Note: the PDK is modified. The flow below ran on IHP SG13G2 with a modified .lib file, in which the cells' delays, pin capacitances and power were randomly rescaled. The results are therefore not those of the original IHP SG13G2. The other PDK files (.lef, .gds, wire RC) are unchanged.

[config.mk]
export PLATFORM = ihp-sg13g2
export DESIGN_NAME = sakebi_crc32_refl_byte
export DESIGN_NICKNAME = d
export VERILOG_FILES = /design/src/rtl/sakebi_eth_pkg.sv /design/src/rtl/sakebi_crc32_refl_byte.sv
export SDC_FILE = /design/constraint.sdc
export NUM_CORES = 1
export LEC_CHECK = 0
export ABC_AREA = 0
export ABC_CLOCK_PERIOD_IN_PS = 2500
export BUFFER_PORTS_ARGS = -buffer_cell sg13g2_buf_1
export CORE_AREA = 30 30 93 96
export DETAILED_ROUTE_END_ITERATION = 16
export DIE_AREA = 0 0 123 126
export LIB_FILES = /design/modified/sg13g2_stdcell_typ_1p20V_25C.lib
export MAX_ROUTING_LAYER = Metal4
export PLACE_DENSITY = 0.59
export SLEW_MARGIN = 20
export SYNTH_ARGS = -nofsm -noshare
export SYNTH_HDL_FRONTEND = slang
export SYNTH_SLANG_ARGS = --single-unit
export TNS_END_PERCENT = 10
[constraint.sdc]
create_clock -name vclk -period 2.5
set_input_delay 0.125 -clock vclk [all_inputs]
set_output_delay 0.125 -clock vclk [all_outputs]
set_load 0.03 [all_outputs]
[src/rtl/sakebi_eth_pkg.sv]
// Shared Ethernet definitions for the SAKEBI datapath: CRC-32 constants and
// the receive FCS checker state encoding.
package sakebi_eth_pkg;

  localparam logic [31:0] CRC32_POLY_REFL = 32'hEDB8_8320;
  localparam logic [31:0] CRC32_INIT      = 32'hFFFF_FFFF;
  localparam logic [31:0] CRC32_RESIDUE   = 32'hDEBB_20E3;
  localparam int unsigned ETH_FCS_BYTES   = 4;

  typedef enum logic [1:0] {
    ST_IDLE,
    ST_FILL,
    ST_STREAM
  } fcs_state_e;

endpackage

[src/rtl/sakebi_crc32_refl_byte.sv]
// One byte of reflected IEEE 802.3 CRC-32, eight unrolled LSB-first steps.
// Purely combinational; shared by the receive checker and the transmit generator.
module sakebi_crc32_refl_byte
  import sakebi_eth_pkg::*;
(
  input  logic [31:0] crc_i,
  input  logic [7:0]  data_i,
  output logic [31:0] crc_o
);

  logic [31:0] crc_w;

  always_comb begin
    crc_w = crc_i;
    for (int unsigned b = 0; b < 8; b++) begin
      if (crc_w[0] ^ data_i[b]) begin
        crc_w = (crc_w >> 1) ^ CRC32_POLY_REFL;
      end else begin
        crc_w = crc_w >> 1;
      end
    end
    crc_o = crc_w;
  end

endmodule

[ihp-sg13g2_excerpts/config.mk]
# Some lines of ihp-sg13g2/config.mk
# A value set with ?= is a default, which the design's own settings replace.
export DONT_USE_CELLS += \
sg13g2_lgcp_1 \
sg13g2_sighold \
sg13g2_slgcp_1 \
sg13g2_dfrbp_2
export IO_PLACER_V ?= Metal2
export IO_PLACER_H ?= Metal3
export MIN_ROUTING_LAYER    ?= Metal2
export MAX_ROUTING_LAYER    ?= Metal5
[ihp-sg13g2_excerpts/tech.lef]
# Some lines of ihp-sg13g2/lef/sg13g2_tech.lef
LAYER Metal1
  TYPE ROUTING ;
  DIRECTION HORIZONTAL ;
  PITCH 0.42 ;
  WIDTH 0.16 ;
END Metal1
LAYER Metal2
  TYPE ROUTING ;
  DIRECTION VERTICAL ;
  PITCH 0.48 ;
  WIDTH 0.20 ;
END Metal2
LAYER Metal3
  TYPE ROUTING ;
  DIRECTION HORIZONTAL ;
  PITCH 0.42 ;
  WIDTH 0.20 ;
END Metal3
LAYER Metal4
  TYPE ROUTING ;
  DIRECTION VERTICAL ;
  PITCH 0.48 ;
  WIDTH 0.20 ;
END Metal4
LAYER Metal5
  TYPE ROUTING ;
  DIRECTION HORIZONTAL ;
  PITCH 0.42 ;
  WIDTH 0.20 ;
END Metal5
# Some lines of ihp-sg13g2/lef/sg13g2_stdcell.lef
SITE CoreSite
  CLASS CORE ;
  SIZE 0.48 BY 3.78 ;
END CoreSite
[ihp-sg13g2_excerpts/setRC.tcl]
# Some lines of ihp-sg13g2/setRC.tcl
# Resistance in kohm and capacitance in pF, per um of wire. Final timing uses extracted values instead.
set_layer_rc -layer Metal2 -resistance 2.53519E-03 -capacitance 1.69121E-04
set_layer_rc -layer Metal3 -resistance 1.54329E-03 -capacitance 1.82832E-04
set_layer_rc -layer Metal4 -resistance 6.31424E-04 -capacitance 1.66454E-04
set_layer_rc -layer Metal5 -resistance 6.84051E-04 -capacitance 8.57431E-05
set_wire_rc -signal -resistance 2.07259E-03 -capacitance 1.73072E-04
set_wire_rc -clock -resistance 2.48603E-03 -capacitance 1.44812E-04
[ihp-sg13g2_excerpts/modified/cells.lib]
/* modified .lib (not the original values) */
/* An excerpt, not the whole library; the values are the modified ones that the flow read. Cells:
   for some kinds of gate, the type with the most total area after synthesis of the first run. Some
   cells of the worst setup path after synthesis of the first run are included. Some of that path's
   arcs have their delay table, with only the index points near the path's slews and loads. Of an
   arc's conditions, only those that set its delay on the path are kept. The other tables are
   samples, cut to their first index points. Everything else is left out. */
/* /design/modified/sg13g2_stdcell_typ_1p20V_25C.lib (modified) */
library (sg13g2_stdcell_typ_1p20V_25C) {
  delay_model : table_lookup;
  capacitive_load_unit (1,pf);
  leakage_power_unit : "1pW";
  time_unit : "1ns";
  voltage_unit : "1V";
  input_threshold_pct_fall : 50;
  input_threshold_pct_rise : 50;
  nom_voltage : 1.2;
  output_threshold_pct_fall : 50;
  output_threshold_pct_rise : 50;
  slew_lower_threshold_pct_fall : 20;
  slew_lower_threshold_pct_rise : 20;
  slew_upper_threshold_pct_fall : 80;
  slew_upper_threshold_pct_rise : 80;
  power_lut_template (POWER_7x7ds1) {
    variable_1 : input_transition_time;
    variable_2 : total_output_net_capacitance;
  }
  lu_table_template (TIMING_DELAY_7x7ds1) {
    variable_1 : input_net_transition;
    variable_2 : total_output_net_capacitance;
  }
  cell (sg13g2_inv_1) {
    area : 5.4432;
    cell_leakage_power : 57.3329;
    pin (Y) {
      direction : "output";
      function : "!(A)";
      max_capacitance : 0.3;
      timing () {
        related_pin : "A";
        timing_sense : negative_unate;
        timing_type : combinational;
        cell_rise (TIMING_DELAY_7x7ds1) {
          index_1 ("0.0186, 0.0966");
          index_2 ("0.001, 0.0234");
          values ( \
            "0.0277623, 0.114611", \
            "0.0537751, 0.171962" \
          );
        }
      }
      internal_power () {
        related_pin : "A";
        rise_power (POWER_7x7ds1) {
          index_1 ("0.0186, 0.0966, 0.174");
          index_2 ("0.001, 0.0234");
          values ( \
            "0.00162466, 0.00208921", \
            "0.00162417, 0.00183061", \
            "0.0018205, 0.00177101" \
          );
        }
      }
    }
    pin (A) {
      direction : "input";
      capacitance : 0.00301082;
    }
  }
  cell (sg13g2_xnor2_1) {
    area : 14.5152;
    cell_leakage_power : 223.982;
    pin (Y) {
      direction : "output";
      function : "!(A^B)";
      max_capacitance : 0.3;
      timing () {
        related_pin : "A";
        timing_sense : non_unate;
        timing_type : combinational;
        cell_rise (TIMING_DELAY_7x7ds1) {
          index_1 ("0.0186, 0.0966, 0.174, 0.3294");
          index_2 ("0.001, 0.0234, 0.039");
          values ( \
            "0.0505884, 0.173366, 0.257003", \
            "0.0762022, 0.203282, 0.287257", \
            "0.0921139, 0.229121, 0.313822", \
            "0.113348, 0.274826, 0.364967" \
          );
        }
      }
      timing () {
        related_pin : "B";
        timing_sense : non_unate;
        timing_type : combinational;
        cell_rise (TIMING_DELAY_7x7ds1) {
          index_1 ("0.174, 0.3294");
          index_2 ("0.0234, 0.039, 0.0648");
          values ( \
            "0.232962, 0.317854, 0.456198", \
            "0.288763, 0.381492, 0.52373" \
          );
        }
      }
      internal_power () {
        related_pin : "B";
        rise_power (POWER_7x7ds1) {
          index_1 ("0.0186, 0.0966");
          index_2 ("0.001, 0.0234, 0.039");
          values ( \
            "0.0127275, 0.0126746, 0.0123858", \
            "0.012188, 0.0124402, 0.0123789" \
          );
        }
      }
    }
    pin (A) {
      direction : "input";
      capacitance : 0.00618397;
    }
    pin (B) {
      direction : "input";
      capacitance : 0.00559714;
    }
  }
  cell (sg13g2_xor2_1) {
    area : 14.5152;
    pin (X) {
      direction : "output";
      function : "(A^B)";
      max_capacitance : 0.3;
      timing () {
        related_pin : "A";
        timing_sense : positive_unate;
        timing_type : combinational;
        when : "!B";
        cell_rise (TIMING_DELAY_7x7ds1) {
          index_1 ("0.174, 0.3294");
          index_2 ("0.001, 0.0234, 0.039");
          values ( \
            "0.124259, 0.24748, 0.331642", \
            "0.158411, 0.280954, 0.364899" \
          );
        }
      }
    }
    pin (A) {
      direction : "input";
      capacitance : 0.0063198;
    }
    pin (B) {
      direction : "input";
      capacitance : 0.00564917;
    }
  }
}
Results with the modified .lib:
======== Cells and area after synthesis of the first run, for the excerpt's cell types ========
cells by type
  cell       number  total area (µm²)
  xnor2_1    64      929.0
  xor2_1     6       87.1
  inv_1      1       5.4
  all cells  71      1,021.5

======== Worst setup path after synthesis of the first run, arc by arc ========
OpenSTA, ideal clock, no wires.
start of the path
  kind .................................... input port to output port
  input arrival ........................... 0.1250 ns
arc by arc
  cell     timing arc  transitions   input slew (ns)  fanout  load (pF)  cell delay (ns)  arrival at the output (ns)
  xnor2_1  A to Y      fall to rise  0.0000           6       0.0361     0.2344           0.3594
  xnor2_1  B to Y      rise to rise  0.2992           4       0.0245     0.2841           0.6435
  xnor2_1  A to Y      rise to rise  0.2469           5       0.0301     0.2879           0.9314
  xor2_1   A to X      rise to rise  0.2768           2       0.0362     0.3387           1.2701
  xnor2_1  A to Y      rise to rise  0.3129           1       0.0300     0.3079           1.5780
end of the path
  arrival ................................. 1.5780 ns
  required time ........................... 2.3750 ns
  slack ................................... 0.7970 ns

Results with the modified .lib:
==> flow_summary.json, run 1 <==
{
  "drt-pass1-iter-count": 4,
  "slew_headroom": 0.835,
  "grt_usage": 0.0505,
  "outcome": "finished, final reports clean",
  "nFillCells": 286,
  "yosysMostFrequentCell": "xnor2_1",
  "crit_type": "input port to output port",
  "crit_chain": "buf_1 > xnor2_1 > xnor2_1 > xnor2_1 > xnor2_1 > xnor2_1 > buf_1",
  "startpoint_type": "input port",
  "synthDominantCellAreaShare": 0.909,
  "cp_common_cell": "xnor2_1",
  "synth_comb_area_leader": "XOR/XNOR gates",
  "drt_iter0_drc": 18,
  "synth_commonest_cells": "xnor2_1, xor2_1, inv_1",
  "slew_violations": 0,
  "worst_slack_ns": 0.733,
  "n_sequential_cell": 0,
  "seqPwrFrac": 0,
  "grt-ovfl-total": 0,
  "slowest_delay_ns": 0.31,
  "antenna_found_initial": 0,
  "worst_ir_drop_vdd_v": 0.00250,
  "comb_cell_power_mw": 0.653,
  "yosysUniqueCellTypes": 3,
  "grt_max_degree": 8,
  "post-route-period-util": 0.707,
  "tightest_slew_ns": 0.412,
  "syn_to_final_growth_pct": 51.9,
  "initial_utilization": 0.255,
  "via_count": 640,
  "drc": 0,
  "combPwrFrac": 1.000,
  "switching_share": 0.606,
  "p_switching_mw": 0.396,
  "synth_compound_area_frac": 0,
  "cp.arrival_ns": 1.64,
  "dp_slack_ns": 0.741,
  "syn_inst": 71,
  "synth-xor-area-share": 0.995,
  "wl_per_cell_um": 30.2,
  "cts_setup_buffers": 0,
  "viasPerCell": 4.44,
  "hold_buffers": 0,
  "grt_pass1_wl_um": 6040,
  "setup-violations-final": 0,
  "core_mm2": 0.00401,
  "port_buffers": 72,
  "worst_ep_required_time_ns": 2.38,
  "powerSeq_mw": 0,
  "nWellTaps": 0,
  "power.leakage_nw": 126,
  "antenna_left": 0,
  "avgSynthCellArea_um2": 14.4,
  "antenna_cells": 0,
  "yosysWarningCount": 1,
  "p_int_mw": 0.257,
  "row_count": 17,
  "rsz0062_at_grt": "no",
  "finalSetupTns_ns": 0,
  "pin_count": 72,
  "register_area_um2": 0,
  "min_period_ns": 1.77,
  "cts.repair.resized": 0,
  "power_density_mw_per_mm2": 421,
  "drive_gt1_frac": 0,
  "netlist_area_mm2": 0.00102,
  "muxShareOfSynthArea": 0,
  "clockBufferCount": 0,
  "drv_cap": 0,
  "die_y_um": 126,
  "ys_seq_area_frac": 0,
  "routed_wl_um": 4340,
  "yosysTopAreaCell": "xnor2_1",
  "final_nets": 186,
  "hold_path.class": "input port to output port",
  "gp_congestion": 0.753,
  "syn-num-nets": 111,
  "path_max_fanout": 5,
  "first_global_vias": 729,
  "timing.fmax_mhz": 566,
  "die-area_mm2": 0.0155,
  "final-hold-violation-count": 0,
  "die_x_um": 123,
  "power_leader": "combinational logic",
  "synthSimpleGateAreaFrac": 0,
  "crit_path_end_kind": "output port",
  "yosys-top-cells-area": "xnor2_1, xor2_1, inv_1",
  "slowest_stage": "xnor2_1",
  "drv_fanout": 0
}
[cell usage in the layout, fill, tap and decap left out]
cell type | Yosys | layout
buf_1 | 0 | 73
xor2_1 | 6 | 6
xnor2_1 | 64 | 64
inv_1 | 1 | 1
[final cells by class]
cell class,count,area [um2],area share
inverters,1,5.44,0.00351
repair buffers,73,530,0.342
multi-input cells,70,1020,0.655
[per-stage QoR]
stage	hold WS (ns)	instance area (um2)	total power, mW	cells	util
floorplan	0.391	1020	0.477	71	-
CTS	0.574	1550	0.664	144	0.387
detailed placement	0.573	1550	0.662	144	0.387
finish	0.563	1550	0.653	144	0.387
global route	0.580	1550	0.695	144	0.387
global placement	0.568	1550	0.655	144	0.387
[cell families after synthesis]
family | count (synthesis)
XOR/XNOR | 70
buffers and inverters | 1
[power by group through the flow]
stage                     clock, mW  combinational, mW  sequential, mW
after global placement            0              0.655               0
after global routing              0              0.695               0
after CTS                         0              0.664               0
after detailed placement          0              0.662               0
after floorplan                   0              0.477               0
[routing by layer]
metal / wire, um / track usage / vias up
Metal1: - / - / 364
Metal2: 2260 / 0.0875 / 270
Metal3: 2030 / 0.0606 / 6
Metal4: 51 / 0 / 0
Metal5: 0 / - / -
[worst paths after layout]
path	startpoint	cells past startpoint	end	slack, ns
setup / recovery	crc_i[1]	7	crc_o[23]	0.73
hold / removal	crc_i[9]	3	crc_o[1]	0.56
[critical path: cells and delay by family]
kind / cells / cell delay, ns
buf+inv: 2 / 0.32
xor+xnor: 5 / 1.19
Power figures use the tool's default switching activity.
==> run 2, diff against run 1 <==
- ABC_CLOCK_PERIOD_IN_PS: 2500 -> 1790
- clock period: 2.5 -> 1.79 ns (I/O delays scaled with it)
Results with the modified .lib:
==> run 2 against run 1 <==
Compared with the run above: non-clock buffer count increased by 9; count of clock-buffer cells in the layout did not move; core utilization up 1.6 points; sequential share of layout area did not move; first-iteration DRC count decreased by 11%; design area up 4.2%; global-route usage up 0.081 points; total power increased by 41%; worst setup slack got worse by 0.45 ns; critical path depth stayed put; critical path type unchanged; critical endpoint is now crc_o[20]; highest routed layer is now Metal3.
==> flow_summary.json, run 2 (same netlist as run 1, synthesis figures left out) <==
{
  "core_mm2": 0.00401,
  "initial_utilization": 0.255,
  "outcome": "finished, final reports clean",
  "final_cells": 153,
  "power.leakage_nw": 125,
  "die-area_mm2": 0.0155,
  "wl_per_cell_um": 28.2,
  "drt_iter0_drc": 16,
  "hpwl_um": 4170,
  "power_density_mw_per_mm2": 570,
  "die_x_um": 123,
  "drc": 0,
  "final_nets": 195,
  "n_sequential_cell": 0,
  "comb_cell_power_mw": 0.921,
  "drv_cap": 0,
  "clockBufferCount": 0,
  "hold_buffers": 0,
  "syn_to_final_growth_pct": 58.3,
  "dr_wl_metal3_um": 2070,
  "cts.repair.resized": 0,
  "slew_headroom": 0.875,
  "cp.arrival_ns": 1.41,
  "worst_ir_drop_vdd_v": 0.00275,
  "antenna_cells": 0,
  "row_count": 17,
  "final-hold-violation-count": 0,
  "viasPerCell": 4.31,
  "port_buffers": 72,
  "switching_share": 0.600,
  "setup-violations-final": 0,
  "grt_usage": 0.0513,
  "startpoint_type": "input port",
  "antenna_left": 0,
  "grt_max_degree": 6,
  "fin_util": 0.403,
  "grt_pass1_wl_um": 6270,
  "final_cell_mix": "buf_1, xnor2_1, xor2_1, inv_1",
  "powerSeq_mw": 0,
  "combPwrFrac": 1.000,
  "metal2Wirelength_um": 2250,
  "metal4WireLength_um": 0,
  "nWellTaps": 0,
  "slowest_delay_ns": 0.27,
  "grt-ovfl-total": 0,
  "pin_count": 72,
  "power_leader": "combinational logic",
  "first_global_vias": 793,
  "p_int_mw": 0.368,
  "gp_congestion": 0.750,
  "cp_common_cell": "xnor2_1",
  "seqPwrFrac": 0,
  "dp_cells": 153,
  "slew_violations": 0,
  "drt-pass1-iter-count": 2,
  "path_max_fanout": 4,
  "power.total_mw": 0.921,
  "min_period_ns": 1.50,
  "tightest_slew_ns": 0.313,
  "cts_setup_buffers": 0,
  "worst_ep_required_time_ns": 1.70,
  "rsz0062_at_grt": "no",
  "crit_path_end_kind": "output port",
  "dpl_cell_area_mm2": 0.00162,
  "crit_type": "input port to output port",
  "timing.fmax_mhz": 665,
  "drive_gt1_frac": 0,
  "layout_commonest_cell": "buf_1",
  "die_y_um": 126,
  "antenna_found_initial": 0,
  "nFillCells": 279,
  "routed_wl_um": 4320,
  "hold_path.class": "input port to output port",
  "register_area_um2": 0,
  "slowest_stage": "xnor2_1",
  "p_switching_mw": 0.553,
  "drv_fanout": 0,
  "via_count": 659,
  "crit_chain": "buf_1 > xnor2_1 > xnor2_1 > xnor2_1 > xnor2_1 > xnor2_1 > buf_1",
  "fin_area_mm2": 0.00162,
  "finalSetupTns_ns": 0,
  "post-route-period-util": 0.840
}
==> run 2: changes by cell type in the layout (fill, tap and decap cells not counted), sizes merged <==
cell  before  now
buf       73   82
==> run 2: cell type report <==
type	count	area (um2)	area share
repair buffers	82	595	0.368
multi-input cells	70	1020	0.629
inverters	1	5.44	0.00337
==> run 2: final timing paths <==
kind   endpoint  cells past startpoint  slack, ns       from
max   crc_o[20]                      7       0.29   crc_i[3]
min   crc_o[22]                      3       0.49  crc_i[30]
==> run 2: critical path: cells and delay by family <==
kind | cells | cell delay, ns
XOR/XNOR | 5 | 1.02
buffers and inverters | 2 | 0.31
==> run 2: metrics by stage <==
stage / setup WS (ns) / hold slack (ns)
global route: 0.121 / 0.510
finish: 0.286 / 0.493
detailed placement: 0.242 / 0.499
CTS: 0.242 / 0.498
floorplan: 0.158 / 0.320
global placement: 0.343 / 0.498
==> run 2: power by group through the flow <==
stage	Clock (mW)	Combinational, mW	Sequential, mW
global route	0	0.990	0
CTS	0	0.938	0
global placement	0	0.927	0
floorplan	0	0.667	0
detailed placement	0	0.936	0
==> run 2: routing by layer <==
metal | track usage | up-vias | share of wire
Metal2 | 0.0863 | 280 | 0.52
Metal5 | - | - | 0
Metal3 | 0.0635 | 0 | 0.48
Metal1 | - | 379 | -
Metal4 | 0 | 0 | 0
